$ cat src/rtl/hazard_controller.sv
// Pipeline hazard controller: operand forwarding, load-use / branch / memory-wait
// stall and flush control, memory timeout detection and saturating performance counters.
module hazard_controller #(
   parameter int unsigned MEM_TIMEOUT = 255,
   parameter int unsigned CNT_W       = 16
) (
   input  logic             clk,
   input  logic             rst,
   input  logic [4:0]       RS1_D,
   input  logic [4:0]       RS2_D,
   input  logic [4:0]       RS1_E,
   input  logic [4:0]       RS2_E,
   input  logic [4:0]       RD_E,
   input  logic             MEM_REG_E,
   input  logic [4:0]       RD_M,
   input  logic             WE_M,
   input  logic [4:0]       RD_W,
   input  logic             WE_W,
   input  logic             PC_R,
   input  logic             MEM_REQ,
   input  logic             MEM_ACK,
   input  logic             CNT_CLR,
   output logic [1:0]       HU_RS1,
   output logic [1:0]       HU_RS2,
   output logic             STALL_F,
   output logic             STALL_D,
   output logic             STALL_E,
   output logic             STALL_M,
   output logic             FLUSH_D,
   output logic             FLUSH_E,
   output logic             ERR,
   output logic [CNT_W-1:0] STALL_CNT,
   output logic [CNT_W-1:0] FLUSH_CNT
);

   localparam int unsigned WCNT_W = (MEM_TIMEOUT < 1) ? 1 : $clog2(MEM_TIMEOUT + 1);
   localparam logic [WCNT_W-1:0] TIMEOUT_V = WCNT_W'(MEM_TIMEOUT);

   typedef enum logic [1:0] {
      RUN   = 2'd0,
      WAIT  = 2'd1,
      ERROR = 2'd2
   } state_t;

   state_t            state, state_nxt;
   logic [WCNT_W-1:0] wcnt, wcnt_nxt;
   logic              mem_stall;
   logic              branch;
   logic              load_use;

   // Memory-stage bypass wins over writeback: it carries the younger value.
   function automatic logic [1:0] fwd_sel(input logic [4:0] rs,
                                          input logic       we_m, input logic [4:0] rd_m,
                                          input logic       we_w, input logic [4:0] rd_w);
      logic [1:0] sel;
      sel = 2'b00;
      if (we_m && (rd_m != 5'd0) && (rd_m == rs))
         sel = 2'b01;
      else if (we_w && (rd_w != 5'd0) && (rd_w == rs))
         sel = 2'b10;
      return sel;
   endfunction

   always_comb begin
      HU_RS1 = fwd_sel(RS1_E, WE_M, RD_M, WE_W, RD_W);
      HU_RS2 = fwd_sel(RS2_E, WE_M, RD_M, WE_W, RD_W);
   end

   always_ff @(posedge clk or negedge rst) begin
      if (!rst) begin
         state <= RUN;
         wcnt  <= '0;
      end else begin
         state <= state_nxt;
         wcnt  <= wcnt_nxt;
      end
   end

   always_comb begin
      state_nxt = state;
      wcnt_nxt  = wcnt;
      mem_stall = 1'b0;
      unique case (state)
         RUN: begin
            if (MEM_REQ && !MEM_ACK) begin
               mem_stall = 1'b1;
               state_nxt = WAIT;
               wcnt_nxt  = WCNT_W'(1);
            end
         end
         WAIT: begin
            if (MEM_ACK) begin
               state_nxt = RUN;
               wcnt_nxt  = '0;
            end else begin
               mem_stall = 1'b1;
               if (wcnt == TIMEOUT_V)
                  state_nxt = ERROR;
               else
                  wcnt_nxt = wcnt + WCNT_W'(1);
            end
         end
         ERROR: begin
            mem_stall = 1'b1;
         end
         default: begin
            state_nxt = RUN;
            wcnt_nxt  = '0;
         end
      endcase
   end

   assign ERR = (state == ERROR);

   // Priority: memory stall, then taken branch, then load-use interlock.
   always_comb begin
      branch   = !mem_stall && PC_R;
      load_use = !mem_stall && !PC_R && MEM_REG_E && (RD_E != 5'd0) &&
                 ((RD_E == RS1_D) || (RD_E == RS2_D));
      STALL_F  = mem_stall || load_use;
      STALL_D  = mem_stall || load_use;
      STALL_E  = mem_stall;
      STALL_M  = mem_stall;
      FLUSH_D  = branch;
      FLUSH_E  = branch || load_use;
   end

   always_ff @(posedge clk or negedge rst) begin
      if (!rst) begin
         STALL_CNT <= '0;
         FLUSH_CNT <= '0;
      end else if (CNT_CLR) begin
         STALL_CNT <= '0;
         FLUSH_CNT <= '0;
      end else begin
         if (STALL_F && (STALL_CNT != '1))
            STALL_CNT <= STALL_CNT + CNT_W'(1);
         if (FLUSH_E && (FLUSH_CNT != '1))
            FLUSH_CNT <= FLUSH_CNT + CNT_W'(1);
      end
   end

endmodule

$ cat config.mk
export PLATFORM = ihp-sg13g2
export DESIGN_NAME = hazard_controller
export DESIGN_NICKNAME = d
export VERILOG_FILES = /design/src/rtl/hazard_controller.sv
export SDC_FILE = /design/constraint.sdc
export NUM_CORES = 1
export LEC_CHECK = 0
export BUFFER_PORTS_ARGS = -buffer_cell sg13g2_buf_2
export CAP_MARGIN = 10
export CORE_MARGIN = 20
export CORE_UTILIZATION = 43
export CTS_BUF_LIST = sg13g2_buf_8
export DETAILED_ROUTE_END_ITERATION = 12
export GPL_ROUTABILITY_DRIVEN = 0
export MAX_ROUTING_LAYER = Metal4
export PLACE_DENSITY = 0.67
export SLEW_MARGIN = 20
export SYNTH_ARGS = -nofsm -noshare
export SYNTH_HDL_FRONTEND = slang
export SYNTH_SLANG_ARGS = --single-unit
$ cat constraint.sdc
create_clock -name clk -period 1.6 [get_ports clk]
set_input_delay 0.24 -clock clk [delete_from_list [all_inputs] [get_ports clk]]
set_output_delay 0.24 -clock clk [all_outputs]
set_load 0.02 [all_outputs]
$ cat ihp-sg13g2_excerpts/config.mk
# Excerpt of ihp-sg13g2/config.mk
# The design's config.mk overrides what is set with ?=.
export DONT_USE_CELLS += \
sg13g2_lgcp_1 \
sg13g2_sighold \
sg13g2_slgcp_1 \
sg13g2_dfrbp_2
export IO_PLACER_V ?= Metal2
export IO_PLACER_H ?= Metal3
export MIN_ROUTING_LAYER    ?= Metal2
export MAX_ROUTING_LAYER    ?= Metal5
$ cat ihp-sg13g2_excerpts/tech.lef
# Excerpt of ihp-sg13g2/lef/sg13g2_tech.lef
LAYER Metal1
  TYPE ROUTING ;
  DIRECTION HORIZONTAL ;
  PITCH 0.42 ;
  WIDTH 0.16 ;
END Metal1
LAYER Metal2
  TYPE ROUTING ;
  DIRECTION VERTICAL ;
  PITCH 0.48 ;
  WIDTH 0.20 ;
END Metal2
LAYER Metal3
  TYPE ROUTING ;
  DIRECTION HORIZONTAL ;
  PITCH 0.42 ;
  WIDTH 0.20 ;
END Metal3
LAYER Metal4
  TYPE ROUTING ;
  DIRECTION VERTICAL ;
  PITCH 0.48 ;
  WIDTH 0.20 ;
END Metal4
LAYER Metal5
  TYPE ROUTING ;
  DIRECTION HORIZONTAL ;
  PITCH 0.42 ;
  WIDTH 0.20 ;
END Metal5
# Excerpt of ihp-sg13g2/lef/sg13g2_stdcell.lef
SITE CoreSite
  CLASS CORE ;
  SIZE 0.48 BY 3.78 ;
END CoreSite
$ cat ihp-sg13g2_excerpts/setRC.tcl
# Excerpt of ihp-sg13g2/setRC.tcl
# kohm/um and pF/um, for estimates until the routed wires are extracted.
set_layer_rc -layer Metal2 -resistance 2.53519E-03 -capacitance 1.69121E-04
set_layer_rc -layer Metal3 -resistance 1.54329E-03 -capacitance 1.82832E-04
set_layer_rc -layer Metal4 -resistance 6.31424E-04 -capacitance 1.66454E-04
set_layer_rc -layer Metal5 -resistance 6.84051E-04 -capacitance 8.57431E-05
set_wire_rc -signal -resistance 2.07259E-03 -capacitance 1.73072E-04
set_wire_rc -clock -resistance 2.48603E-03 -capacitance 1.44812E-04
$ cat ihp-sg13g2_excerpts/cells.lib
/* Excerpt of the cell library that the flow read, with its values unchanged. It holds, for a
   selection of cell families, the type with the most total area after synthesis of the first run.
   It also covers part of the worst setup path after synthesis of the first run. Some of that path's
   arcs have their delay table, in full. Of an arc's conditions, only those that set its delay on
   the path are kept. Further tables are examples, with their first few index points only.
   Everything else is left out. */
/* ihp-sg13g2/lib/sg13g2_stdcell_typ_1p20V_25C.lib */
library (sg13g2_stdcell_typ_1p20V_25C) {
  delay_model : table_lookup;
  capacitive_load_unit (1,pf);
  leakage_power_unit : "1pW";
  time_unit : "1ns";
  voltage_unit : "1V";
  nom_temperature : 25;
  nom_voltage : 1.2;
  operating_conditions (sg13g2_stdcell_typ_1p20V_25C) {
    process : 1;
    temperature : 25;
    voltage : 1.2;
  }
  power_lut_template (POWER_7x7ds1) {
    variable_1 : input_transition_time;
    variable_2 : total_output_net_capacitance;
  }
  lu_table_template (TIMING_DELAY_7x7ds1) {
    variable_1 : input_net_transition;
    variable_2 : total_output_net_capacitance;
  }
  power_lut_template (passive_POWER_7x1ds1) {
    variable_1 : input_transition_time;
  }
  cell (sg13g2_a22oi_1) {
    area : 10.8486;
    pin (Y) {
      direction : "output";
      function : "!((A1*A2)+(B1*B2))";
      timing () {
        related_pin : "A1";
        timing_sense : negative_unate;
        timing_type : combinational;
        when : "(A2 * B1)";
        cell_fall (TIMING_DELAY_7x7ds1) {
          index_1 ("0.0186, 0.0966, 0.174, 0.3294, 0.6408, 1.263, 2.5074");
          index_2 ("0.001, 0.0234, 0.039, 0.0648, 0.108, 0.18, 0.3");
          values ( \
            "0.0444888, 0.13967, 0.203851, 0.309468, 0.486088, 0.779738, 1.26916", \
            "0.0760862, 0.181709, 0.246306, 0.351995, 0.528418, 0.822452, 1.31172", \
            "0.0964667, 0.219119, 0.286968, 0.394017, 0.570446, 0.864198, 1.35382", \
            "0.125164, 0.278817, 0.357611, 0.473245, 0.653671, 0.947439, 1.43627", \
            "0.165257, 0.368365, 0.467166, 0.605635, 0.80794, 1.11461, 1.60538", \
            "0.218782, 0.495993, 0.626001, 0.805434, 1.05386, 1.40935, 1.93562", \
            "0.289321, 0.667657, 0.847273, 1.08691, 1.41549, 1.86299, 2.49097" \
          );
        }
      }
    }
    pin (A1) {
      direction : "input";
      capacitance : 0.00310361;
    }
    pin (A2) {
      direction : "input";
      capacitance : 0.00309569;
    }
    pin (B1) {
      direction : "input";
      capacitance : 0.00303787;
    }
    pin (B2) {
      direction : "input";
      capacitance : 0.00301539;
    }
  }
  cell (sg13g2_buf_1) {
    area : 7.2576;
    pin (X) {
      direction : "output";
      function : "A";
      timing () {
        related_pin : "A";
        timing_sense : positive_unate;
        timing_type : combinational;
        cell_rise (TIMING_DELAY_7x7ds1) {
          index_1 ("0.0186, 0.0966, 0.174, 0.3294, 0.6408, 1.263, 2.5074");
          index_2 ("0.001, 0.0234, 0.039, 0.0648, 0.108, 0.18, 0.3");
          values ( \
            "0.0497009, 0.115315, 0.158891, 0.230819, 0.350969, 0.551218, 0.884669", \
            "0.0829743, 0.149228, 0.192875, 0.26469, 0.385024, 0.585176, 0.91895", \
            "0.103788, 0.170779, 0.214343, 0.286279, 0.406452, 0.606907, 0.940268", \
            "0.132908, 0.202704, 0.246186, 0.317797, 0.437829, 0.63809, 0.971759", \
            "0.172056, 0.249008, 0.292117, 0.363637, 0.483223, 0.683356, 1.01661", \
            "0.224761, 0.315172, 0.358203, 0.429152, 0.5489, 0.747993, 1.08054", \
            "0.295565, 0.406667, 0.45348, 0.525325, 0.64542, 0.845755, 1.1786" \
          );
        }
      }
    }
    pin (A) {
      direction : "input";
      capacitance : 0.00226339;
    }
  }
  cell (sg13g2_dfrbpq_1) {
    area : 48.9888;
    cell_leakage_power : 510.516;
    pin (Q) {
      direction : "output";
      function : "IQ";
    }
    pin (CLK) {
      direction : "input";
      capacitance : 0.00276968;
      internal_power () {
        rise_power (passive_POWER_7x1ds1) {
          index_1 ("0.0186, 0.0966, 0.174");
          values ( \
            "0.0110468, 0.0106605, 0.0106869" \
          );
        }
      }
    }
    pin (D) {
      direction : "input";
      capacitance : 0.00141962;
    }
    pin (RESET_B) {
      direction : "input";
      capacitance : 0.00508666;
    }
    ff (IQ,IQN) {
      clear : "RESET_B'";
      clocked_on : "CLK";
      next_state : "D";
    }
  }
  cell (sg13g2_mux2_1) {
    area : 18.144;
    cell_leakage_power : 246.339;
    pin (X) {
      direction : "output";
      function : "(!S*A0)+(S*A1)";
    }
    pin (A0) {
      direction : "input";
      capacitance : 0.00278055;
    }
    pin (A1) {
      direction : "input";
      capacitance : 0.00288461;
    }
    pin (S) {
      direction : "input";
      capacitance : 0.00505031;
    }
  }
  cell (sg13g2_nand3_1) {
    area : 9.072;
    cell_leakage_power : 87.1848;
    pin (Y) {
      direction : "output";
      function : "!(A*B*C)";
    }
    pin (A) {
      direction : "input";
      capacitance : 0.00287977;
    }
    pin (B) {
      direction : "input";
      capacitance : 0.00300949;
    }
    pin (C) {
      direction : "input";
      capacitance : 0.00297917;
    }
  }
  cell (sg13g2_o21ai_1) {
    area : 9.072;
    pin (Y) {
      direction : "output";
      function : "!((A1+A2)*B1)";
      timing () {
        related_pin : "A1";
        timing_sense : negative_unate;
        timing_type : combinational;
        cell_rise (TIMING_DELAY_7x7ds1) {
          index_1 ("0.0186, 0.0966, 0.174, 0.3294, 0.6408, 1.263, 2.5074");
          index_2 ("0.001, 0.0234, 0.039, 0.0648, 0.108, 0.18, 0.3");
          values ( \
            "0.0668415, 0.223627, 0.330984, 0.508018, 0.804765, 1.29807, 2.12143", \
            "0.0953483, 0.256032, 0.363672, 0.540956, 0.837477, 1.33134, 2.15476", \
            "0.113884, 0.283765, 0.391799, 0.569293, 0.86581, 1.36012, 2.18272", \
            "0.14018, 0.334521, 0.447091, 0.626565, 0.923634, 1.41808, 2.24234", \
            "0.177062, 0.419033, 0.545726, 0.737104, 1.04045, 1.5361, 2.35958", \
            "0.230108, 0.545586, 0.69841, 0.92049, 1.25197, 1.76604, 2.59242", \
            "0.311662, 0.729801, 0.929623, 1.20332, 1.59581, 2.17108, 3.04503" \
          );
        }
      }
    }
    pin (A1) {
      direction : "input";
      capacitance : 0.00337155;
    }
    pin (A2) {
      direction : "input";
      capacitance : 0.0033406;
    }
    pin (B1) {
      direction : "input";
      capacitance : 0.00320963;
    }
  }
  cell (sg13g2_xor2_1) {
    area : 14.5152;
    cell_leakage_power : 184.817;
    pin (X) {
      direction : "output";
      function : "(A^B)";
      internal_power () {
        related_pin : "B";
        rise_power (POWER_7x7ds1) {
          index_1 ("0.0186, 0.0966");
          index_2 ("0.001, 0.0234");
          values ( \
            "0.00742155, 0.00698425", \
            "0.00669373, 0.00663575" \
          );
        }
      }
    }
    pin (A) {
      direction : "input";
      capacitance : 0.00574527;
    }
    pin (B) {
      direction : "input";
      capacitance : 0.00513561;
    }
  }
}
* After elaboration in Yosys (flattened, before gate mapping)
Cells that the tools add are included.
Storage, ports and cells: word-level logic and storage cells 69, bits in registers 42, input port bits 44, output and inout bits 43
Operators by class: equal/unequal tests 14, mux-type cells 19, reduce and logical (&&, ||, !) cells 28, add/sub/neg operators 3, bitwise gates (word level) 1
Operators with widths (number):
- 16-bit two-way mux | 4
- 16-bit by 1-bit adder with 16-bit output (second input constant) | 2
- 16-bit inequality test (second input constant) | 2
- 5-bit == test | 6
- 8-bit two-way mux | 3
- 8-bit case mux with 3 select lines | 1
- 5-bit nonzero test | 3
- 1-bit logical AND | 14
- 2-bit two-way mux | 7
- 8-bit by 1-bit adder with 8-bit output (second input constant) | 1
- 8-bit == test (second input constant) | 1
- 3-bit inequality test (second input constant) | 2
- 2-bit case mux with 3 select lines | 1
- 3-bit AND reduction | 2
- 2-bit nonzero test | 2
- 1-bit logical NOT | 3
- 1-bit logical OR | 3
- 1-bit case mux with 3 select lines | 1
- 2-bit by 1-bit == test with 1-bit output (second input constant) | 1
- 2-bit == test (second input constant) | 1
- 2-bit logical NOT | 1
- 1-bit two-way mux | 2
- 2-bit inequality test (second input constant) | 1
- 1-bit inverter | 1

* Logic depth before layout (Yosys ltp)
Gate-level depths: netlist of the first run.
depth after elaboration 13, gate-level depth with buffers 8, mapped depth without buffers 6

* Worst setup path before layout of the first run
Ideal clock, no wire load.
kind input to output, start point input RD_E[3], end point output STALL_F, buffers on the path 2, data arrival time 1047 ps, cell stages on the path 6, slack 313 ps, required time 1360 ps, cell sequence xor2_1 nor3_2 a22oi_1 o21ai_1 buf_1 buf_1
On the way: longest elaborated chain between the ends 4, elaborated cells on any way between the ends 7, those cells by class eq/ne: 2; reduce/logical: 5
RTL lines:
- start: declaration | RTL line 13 | input logic [4:0] RD_E,
- 5-bit == test / 5-bit nonzero test (equally long branches) | RTL line 119, 118
- 1-bit logical OR / 1-bit logical AND (equally long branches) | RTL line 119, 118
- 1-bit logical AND (*) | RTL line 118 | load_use = !mem_stall && !PC_R && MEM_REG_E && (RD_E != 5'd0) &&
- 1-bit logical OR (*)
- end: declaration | RTL line 25 | output logic STALL_F,
Every way passes the cells marked *; elsewhere a longest branch is shown, timed or not.

* Final worst setup path of the first run
start point input RD_E[4], end point output STALL_F
On the way: longest elaborated chain between the ends 4, elaborated cells on any way between the ends 7, those cells by class eq/ne: 2; reduce/logical: 5
RTL lines:
- 5-bit == test / 5-bit nonzero test (equally long branches) | RTL line 119, 118
- 1-bit logical OR / 1-bit logical AND (equally long branches) | RTL line 119, 118
- 1-bit logical AND (*) | RTL line 118
- 1-bit logical OR (*) | RTL line 120 | STALL_F = mem_stall || load_use;
Marked as above.

* Cells and area after synthesis of the first run, for the excerpt's cell types
Instances and area:
- dfrbpq_1 | number 42, total area 2057.5 sq um
- xor2_1 | number 26, total area 377.4 sq um
- mux2_1 | number 15, total area 272.2 sq um
- nand3_1 | number 23, total area 208.7 sq um
- o21ai_1 | number 14, total area 127.0 sq um
- buf_1 | number 9, total area 65.3 sq um
- a22oi_1 | number 1, total area 10.8 sq um
- types not in the excerpt (28) | number 191, total area 1943.2 sq um
- all cells | number 321, total area 5062.1 sq um

* Worst setup path after synthesis of the first run, arc by arc
Ideal clock, no wire load.
Launch: kind input to output, arrival at the input port 0.2400 ns
Arcs:
- xor2_1 | timing arc A to X, edges fall to fall, slew at the input 0.0000 ns, fanout 1, output load 0.0058 pF, arc delay 0.0940 ns
- nor3_2 | timing arc A to Y, edges fall to rise, slew at the input 0.0523 ns, fanout 1, output load 0.0031 pF, arc delay 0.0900 ns
- a22oi_1 | timing arc A1 to Y, edges rise to fall, slew at the input 0.0610 ns, fanout 2, output load 0.0066 pF, arc delay 0.0867 ns
- o21ai_1 | timing arc A1 to Y, edges fall to rise, slew at the input 0.0700 ns, fanout 3, output load 0.0087 pF, arc delay 0.1405 ns
- buf_1 | timing arc A to X, edges rise to rise, slew at the input 0.1240 ns, fanout 11, output load 0.0490 pF, arc delay 0.2282 ns
- buf_1 | timing arc A to X, edges rise to rise, slew at the input 0.2070 ns, fanout 1, output load 0.0200 pF, arc delay 0.1673 ns
End of the path: data arrival time 1.0466 ns, required time 1.3600 ns, slack 0.3134 ns

==> results of run 1 <==
## worst min path at each step
stage                     cells after the start                   endpoint  slack, ps                       from
after detailed placement                      2  STALL_CNT[15]$_DFFE_PN0P_        310  STALL_CNT[15]$_DFFE_PN0P_
final                                         2   STALL_CNT[9]$_DFFE_PN0P_        250                    CNT_CLR
after floorplan                               2        wcnt[1]$_DFFE_PN0P_        300        wcnt[1]$_DFFE_PN0P_
after global placement                        2  STALL_CNT[15]$_DFFE_PN0P_        300  STALL_CNT[15]$_DFFE_PN0P_
after CTS                                     2   STALL_CNT[9]$_DFFE_PN0P_        240                    CNT_CLR
after global routing                          2   STALL_CNT[9]$_DFFE_PN0P_        250                    CNT_CLR
## layout make-up
cell class,instances,area [µm²]
fill,612,4800
multi-input combinational,243,2750
sequential,42,2060
timing repair buffer,116,1050
clock buffer,9,212
inverter,21,118
clock inverter,6,32.7
## sequential cells by signal (all words and copies together) (netlist names)
name and flops:
state 2, wcnt 8, STALL_CNT 16, FLUSH_CNT 16
## power by group
part | total (W) | internal [W] | switching (W)
sequential | 0.00146 | 0.00145 | 0.0000143
combinational | 0.000246 | 0.000111 | 0.000135
clock | 0.000703 | 0.000424 | 0.000278
total | 0.00241 | 0.00198 | 0.000427
## stage by stage
stage,power [W],util [%],hold WS (ps)
2_1_floorplan,0.00160,-,302
3_3_place_gp,0.00171,54.0,302
3_5_place_dp,0.00172,54.0,312
4_1_cts,0.00243,56.2,243
5_1_grt,0.00249,56.4,254
6_report,0.00241,56.4,249
## timing repair
item                                    CTS  global route
setup buffers                             0             3
endpoints found under the setup margin    0             1
hold buffers                              0             0
## cell usage after synthesis (all sizes together) (3+ instances only)
master / count / area (µm²)
a21oi: 23 / 220
nor2b: 18 / 167
and3: 8 / 102
nor2: 30 / 225
nor4: 7 / 109
nand2: 7 / 50.8
a21o: 13 / 165
a221oi: 3 / 43.5
or4: 5 / 72.6
nor3: 9 / 103
and4: 10 / 145
and2: 5 / 45.4
xnor2: 7 / 102
nand3: 23 / 209
o21ai: 14 / 127
buf: 15 / 140
inv: 21 / 118
xor2: 26 / 377
dfrbpq: 42 / 2060
nand2b: 6 / 59.9
nand4: 11 / 120
mux2: 15 / 272
## logic make-up after synthesis
logic type / count (synthesis) / share of synthesized area (%)
multiplexers: 15 / 5.38
AND/OR/NAND/NOR: 141 / 28.2
flip-flops: 42 / 40.6
XOR/XNOR: 33 / 9.46
AO/OA/AOI/OAI: 54 / 11.2
buffers and inverters: 36 / 5.09
## layer usage
| metal | vias up | GRT usage, % |
|---|---|---|
| Metal1 | 1386 | - |
| Metal2 | 1115 | 16.8 |
| Metal3 | 32 | 10.8 |
| Metal4 | 0 | 0 |
| Metal5 | - | - |
## critical path: cells and delay by family
family / cells / cell delay (ps)
AND/OR/NAND/NOR: 2 / 320
AO/OA/AOI/OAI: 2 / 220
buffers and inverters: 4 / 450
==> summary.txt, run 1 <==
Critical path
  • Critical path type: input port to output pin
  • FF-to-FF path depth: 6
  • Data arrival, critical path: 1230 ps
  • Worst r2r src: FLUSH_CNT[2]$_DFFE_PN0P_
  • Critical path startpoint: RD_E[4]
  • Worst Path Required: about 1400 ps
  • CP Max Fanout: 8
  • Crit. End Element: output pin
  • Startpoint types: input port
  • Crit path capture: STALL_F
  • Critical-path top delay cell: or4_1
  • Critical R2R Capture: FLUSH_CNT[10]$_DFFE_PN0P_
  • Critical path cell sequence: buf_2, or4_1, o21ai_1, nand2b_1, o21ai_1, buf_8, buf_1, buf_2
  • Reg-to-reg slack, setup: just under 300 ps
  • Max incr delay on CP: approximately 220 ps

Floorplanning
  • Die H: approximately 150 µm
  • Die width: around 150 µm
  • Core footprint: about 11000 µm²
  • Initial Utilization: a little under half
  • Die area: around 22000 µm²
  • Ports: 87
  • Row count: 27
  • N_taps: 0

Final layout
  • Cell Count, Final, Fillers Out: 437
  • Fin area: a little over 6000 µm²
  • Ratio of cells with drive above 1 in the final layout: approximately a quarter
  • Most common cell after layout, fill and taps aside: buf_2
  • Layout Nets: ~480
  • Antenna Cells: 0
  • Area grow syn2layout: 22.9%
  • Commonest non-fill, non-tap cells in the layout: 90 x buf_2, 42 x dfrbpq_1, 28 x nor2_1

Detailed routing
  • Routed WL: about 11 mm
  • Via density: around 5.8
  • Residual DRC count: 0
  • Routed length on Metal4: 117 µm
  • 1st-iter DRT viols: 175
  • Highest routed metal layer: Metal4
  • Antenna Nets Post-Route: 0
  • Wl on Metal2: between 5 and 6 mm
  • Metal3 routed WL: ~4.7 mm
  • TritonRoute pass-1 iters: 4
  • WL per Instance: around 24 µm
  • DR vias: 2533

Global routing
  • GR Util All Layers: a little under a tenth
  • First-pass GRT wire length: between 15 and 20 mm
  • Initial antenna violation count: 0
  • Global route overflow: 0
  • Largest net degree at the start of global routing: 9
  • Vias in the first global route: 2649

Clocking
  • Post-CTS sizing: 0
  • H-Tree Depth: 3
  • Worst-path clk slew: around 30 ps
  • Root Driver: buf_8
  • Worst-case clock buffer depth: 2
  • Clock latency on the worst-skew pair: around 170 ps
  • Num CTS Buffers: 9
  • Clk sinks: 42
  • CTS tree: built

Synth
  • Yosys warns: 1
  • Post-Syn Instances: between 300 and 400
  • Netlist cell types: 35
  • Ys flop type: dfrbpq_1
  • Post-Synthesis Net Count: 365
  • Syn_area_per_cell: approximately 16 µm²
  • Cell area after synthesis: approximately 5100 µm²
  • Post-synthesis sequential element count: 42
  • Seq/Total Area, Yosys: 40.6%

Timing
  • RSZ-0062 raised after global routing: no
  • Crit path time final: around 1500 ps
  • Final hold vios: 0
  • TNS Setup: 0 ps
  • Fin Clk Skew: around 2.4 ps
  • Fin. max-slew vios: 0
  • Max-fanout violation count: 0
  • Slack of the critical path: about 130 ps
  • Worst-Margin Slew: about 260 ps
  • Final period util: just over 90%
  • Slew margin rel.: between 80 and 90%
  • Fmax: ~700 MHz
  • Final setup viols: 0

Flow run
  • Max Cap Violations: 0

Power and ir drop
  • Pwr dens: roughly 390 nW/µm²
  • IR drop worst, VDD: approximately 5.4 mV
  • Leak: between 300 and 400 nW

Placed design
  • Dpl hpwl: roughly 8.7 mm
  • Placement Setup Slack: 25.3 ps
  • Placed instance count: around 420
  • IO buf count: 86
  • Post-placement cell area: about 6000 µm²

Outcome
  • Status: completed

Hold path
  • Worst Hold Class: input port to register
Note: power is estimated with default switching activity, not from simulation.
==> inputs of run 2 (changes only) <==
CORE_UTILIZATION = 55   (was 43)
PLACE_DENSITY = 0.84   (was 0.67)
==> summary.txt, run 2 (synthesis results as in run 1) <==
Floorplanning
  • N_taps: 0
  • Ports: a little under 90
  • Die H: 136 µm
  • Initial Utilization: about three fifths
  • Row count: 24
  • Core footprint: a little under 9000 µm²
  • Die width: ~140 µm
  • Die area: 18500 µm²

Detailed routing
  • WL per Instance: between 20 and 25 µm
  • Antenna Nets Post-Route: 0
  • DR vias: 2572
  • Residual DRC count: 0
  • 1st-iter DRT viols: 188
  • TritonRoute pass-1 iters: 6
  • Via density: 5.94
  • Routed WL: between 10 and 15 mm

Timing
  • RSZ-0062 raised after global routing: no
  • Final hold vios: 0
  • Final period util: 92.5%
  • WHS: about 250 ps
  • Worst-Margin Slew: about 280 ps
  • Final setup viols: 0
  • Slew margin rel.: between 80% and 90%
  • Max-fanout violation count: 0
  • Fin Clk Skew: approximately 1.5 ps
  • Fmax: around 680 MHz
  • Fin. max-slew vios: 0
  • TNS Setup: 0 ps
  • Crit path time final: roughly 1500 ps

Critical path
  • Critical path buffers and inverters: 3
  • Max incr delay on CP: around 230 ps
  • Crit. End Element: output pin
  • Reg-to-reg slack, setup: between 200 and 300 ps
  • Critical-path top delay cell: o21ai_1
  • Critical path type: input port to output pin
  • Worst Path Required: roughly 1400 ps
  • CP Max Fanout: 8
  • Worst path top cell family by delay: buffers and inverters
  • Crit path top cell by count: buf_2
  • Data arrival, critical path: roughly 1200 ps
  • Startpoint types: input port
  • Critical path cell sequence: buf_2, xor2_1, nor3_2, a22oi_1, o21ai_1, buf_8, and2_1, buf_2

Global routing
  • First-pass GRT wire length: 16.5 mm
  • Initial antenna violation count: 0
  • Vias in the first global route: roughly 2600
  • Largest net degree at the start of global routing: 9
  • GR Util All Layers: between 10% and 20%
  • Global route overflow: 0

Clocking
  • Clock latency on the worst-skew pair: 170 ps
  • Worst-path clk slew: approximately 30 ps
  • Post-CTS Hold Buffers: 0
  • CTS tree: built
  • H-Tree Depth: 3
  • Post-CTS sizing: 0
  • Root Driver: buf_8
  • Clk sinks: 42
  • Postcts setup bufs: 0
  • Num CTS Buffers: 9
  • Worst-case clock buffer depth: 2

Final layout
  • Layout Nets: 473
  • Most common cell after layout, fill and taps aside: buf_2
  • Largest regs: FLUSH_CNT x16, STALL_CNT x16, wcnt x8
  • Ratio of cells with drive above 1 in the final layout: between 20% and 30%
  • Commonest non-fill, non-tap cells in the layout: 87 x buf_2, 42 x dfrbpq_1, 28 x nor2_1
  • Final Util: a little over 70%
  • Area grow syn2layout: 22.2%
  • Antenna Cells: 0

Flow run
  • Max Cap Violations: 0

Power and ir drop
  • Leak: 186 nW
  • Total Power: ~0.0024 W
  • IR drop worst, VDD: between 4 and 5 mV
  • Pwr dens: a little under 400 nW/µm²

Placed design
  • Dpl hpwl: roughly 8.7 mm
  • IO buf count: 86

Hold path
  • Worst Hold Class: input port to register

Outcome
  • Status: completed
[run 2: final cells by class]
class | instances | area [µm²]
multi-input combinational | 243 | 2750
fill | 436 | 2480
sequential | 42 | 2060
timing repair buffer | 112 | 1020
clock buffer | 9 | 212
inverter | 21 | 118
clock inverter | 6 | 32.7
[run 2: final timing paths]
kind / endpoint / from / cells past startpoint
setup / recovery: FLUSH_E / RD_E[3] / 8
hold / removal: STALL_CNT[6]$_DFFE_PN0P_ / CNT_CLR / 2
setup reg to reg: FLUSH_CNT[13]$_DFFE_PN0P_ / FLUSH_CNT[2]$_DFFE_PN0P_ / 6
hold reg to reg: STALL_CNT[9]$_DFFE_PN0P_ / STALL_CNT[9]$_DFFE_PN0P_ / 2
max in group asynchronous: FLUSH_CNT[2]$_DFFE_PN0P_ / rst / 3
min in group asynchronous: STALL_CNT[15]$_DFFE_PN0P_ / rst / 1
[run 2: stage by stage]
stage | worst slack, ps | cells | cell area, µm²
after floorplan | 313 | 321 | 5060
after global placement | 141 | 418 | 5940
after detailed placement | 92.4 | 418 | 5940
after CTS | 113 | 433 | 6190
after global routing | 56.9 | 433 | 6190
final | 121 | 433 | 6190
[run 2: worst reg2reg max path, stage delays in order, from the launching register on]
cell	delay (ps)
dfrbpq_1	230
and4_1	250
and3_1	230
nand2b_2	130
nor4_2	160
nand3_1	130
a21oi_1	90
[run 2: where the power goes]
| part | switching [W] | internal (W) |
|---|---|---|
| combinational | 0.000134 | 0.000108 |
| clock | 0.000277 | 0.000424 |
| sequential | 0.0000152 | 0.00145 |
| total | 0.000427 | 0.00198 |
[run 2: routing by layer]
| metal | wire, µm | track usage, % |
|---|---|---|
| Metal2 | 5940 | 21.0 |
| Metal3 | 4410 | 12.2 |
| Metal4 | 204 | 0 |
| Metal5 | 0 | - |
==> inputs of run 3 (changes only) <==
clock period = 1.59 ns   (was 1.6 ns; I/O delays follow)
==> summary.txt, run 3 (synthesis results as in run 1) <==
Outcome
  • Status: completed

Timing
  • Final period util: between 90 and 100%
  • Fmax: ~700 MHz
  • Fin Clk Skew: 2.74 ps
  • Slack of the critical path: 135 ps
  • Slew margin rel.: approximately nine tenths
  • Final hold vios: 0
  • Worst-Margin Slew: 255 ps
  • RSZ-0062 raised after global routing: no
  • TNS Setup: 0 ps
  • Fin. max-slew vios: 0
  • Max-fanout violation count: 0
  • Crit path time final: around 1500 ps
  • Final setup viols: 0

Flow run
  • Max Cap Violations: 0

Detailed routing
  • Residual DRC count: 0
  • Routed WL: 10.5 mm
  • Wl on Metal2: 5.89 mm
  • 1st-iter DRT viols: 184
  • Antenna Nets Post-Route: 0
  • Metal3 routed WL: 4.40 mm
  • TritonRoute pass-1 iters: 4
  • WL per Instance: roughly 24 µm
  • Via density: between 5 and 6
  • Routed length on Metal4: approximately 200 µm
  • DR vias: roughly 2500

Clocking
  • Clk sinks: 42
  • Post-CTS sizing: 0
  • Worst-path clk slew: approximately 30 ps
  • Worst-case clock buffer depth: 2
  • Post-CTS Hold Buffers: 0
  • Root Driver: buf_8
  • CTS tree: built
  • H-Tree Depth: 3
  • Num CTS Buffers: 9
  • Postcts setup bufs: 0
  • Clock latency on the worst-skew pair: between 150 and 200 ps

Global routing
  • Largest net degree at the start of global routing: 9
  • Vias in the first global route: approximately 2600
  • Initial antenna violation count: 0
  • First-pass GRT wire length: 16.6 mm
  • Global route overflow: 0
  • GR Util All Layers: roughly 11%

Floorplanning
  • N_taps: 0
  • Initial Utilization: around three fifths
  • Die width: 136 µm
  • Die area: 18500 µm²
  • Row count: 24
  • Core footprint: ~8700 µm²
  • Ports: 87
  • Die H: between 100 and 150 µm

Final layout
  • Most common cell after layout, fill and taps aside: buf_2
  • Commonest non-fill, non-tap cells in the layout: 86 x buf_2, 42 x dfrbpq_1, 28 x nor2_1
  • Fill cells: around 410
  • Area grow syn2layout: 22.2%
  • Ratio of cells with drive above 1 in the final layout: about 26%
  • Antenna Cells: 0
  • Largest regs: FLUSH_CNT x16, STALL_CNT x16, wcnt x8
  • Layout Nets: ~470

Critical path
  • Startpoint types: input port
  • Data arrival, critical path: roughly 1200 ps
  • Reg-to-reg slack, setup: about 250 ps
  • Worst Path Required: between 1000 and 1500 ps
  • Critical path type: input port to output pin
  • Worst r2r src: STALL_CNT[2]$_DFFE_PN0P_
  • FF-to-FF path depth: 6
  • CP Max Fanout: 8
  • Crit. End Element: output pin
  • Critical R2R Capture: STALL_CNT[2]$_DFFE_PN0P_

Placed design
  • Dpl hpwl: approximately 8.7 mm
  • Placement Setup Slack: 102 ps
  • IO buf count: 86

Power and ir drop
  • Pwr dens: between 300 and 400 nW/µm²
  • Leak: approximately 190 nW
  • IR drop worst, VDD: around 2.8 mV

Hold path
  • Hold Startpoint: CNT_CLR
  • Worst Hold Class: input port to register
  • Hold path cells: 2
  • Hold EP: STALL_CNT[14]$_DFFE_PN0P_
run 3: cell count changes in the layout (fill, tap and decap cells not counted):
cell,before,now
buf_1,22,23
buf_2,87,86
run 3: routing by layer:
metal | vias up | GRT usage (%) | part of all wire (%)
Metal3 | 37 | 12.1 | 42
Metal2 | 1120 | 21.1 | 56
Metal5 | - | - | 0
Metal4 | 0 | 0 | 1.9
Metal1 | 1383 | - | -
run 3: where the power goes:
part	internal (W)	switching (W)
logic	0.000108	0.000135
clock network	0.000427	0.000275
registers	0.00146	0.0000159
run 3: area by class of cell:
| type | instances | area (µm²) | area share (%) |
|---|---|---|---|
| clock buffer | 9 | 212 | 3.43 |
| clock inverter | 6 | 32.7 | 0.528 |
| inverter | 21 | 118 | 1.91 |
| multi-input combinational | 243 | 2750 | 44.4 |
| sequential | 42 | 2060 | 33.3 |
| timing repair buffer | 112 | 1020 | 16.5 |
run 3: how the worst max path moves through the flow:
stage / from / endpoint / slack (ps) / depth (start not counted)
3_3_place_gp: RD_E[3] / STALL_CNT[14]$_DFFE_PN0P_ / 130 / 8
6_report: RD_E[0] / FLUSH_E / 140 / 8
2_1_floorplan: RD_E[3] / STALL_F / 310 / 6
3_5_place_dp: RD_E[0] / FLUSH_CNT[14]$_DFFE_PN0P_ / 100 / 9
4_1_cts: RD_E[0] / FLUSH_E / 140 / 8
5_1_grt: RD_E[0] / FLUSH_E / 70 / 8
run 3: stage by stage:
stage	hold WS, ps	cell area (µm²)	util (%)	power, W	instances
after global placement	307	5940	68.6	0.00172	418
final	244	6190	71.4	0.00242	433
after global routing	244	6190	71.4	0.00249	433
after detailed placement	307	5940	68.6	0.00173	418
after CTS	240	6190	71.4	0.00243	433
after floorplan	302	5060	-	0.00161	321
run 3: worst max-delay path, stage by stage:
cell	delay [ps]
buf_2	80
xor2_1	120
nor3_2	100
a22oi_1	90
o21ai_1	230
buf_8	150
and2_1	110
buf_2	110
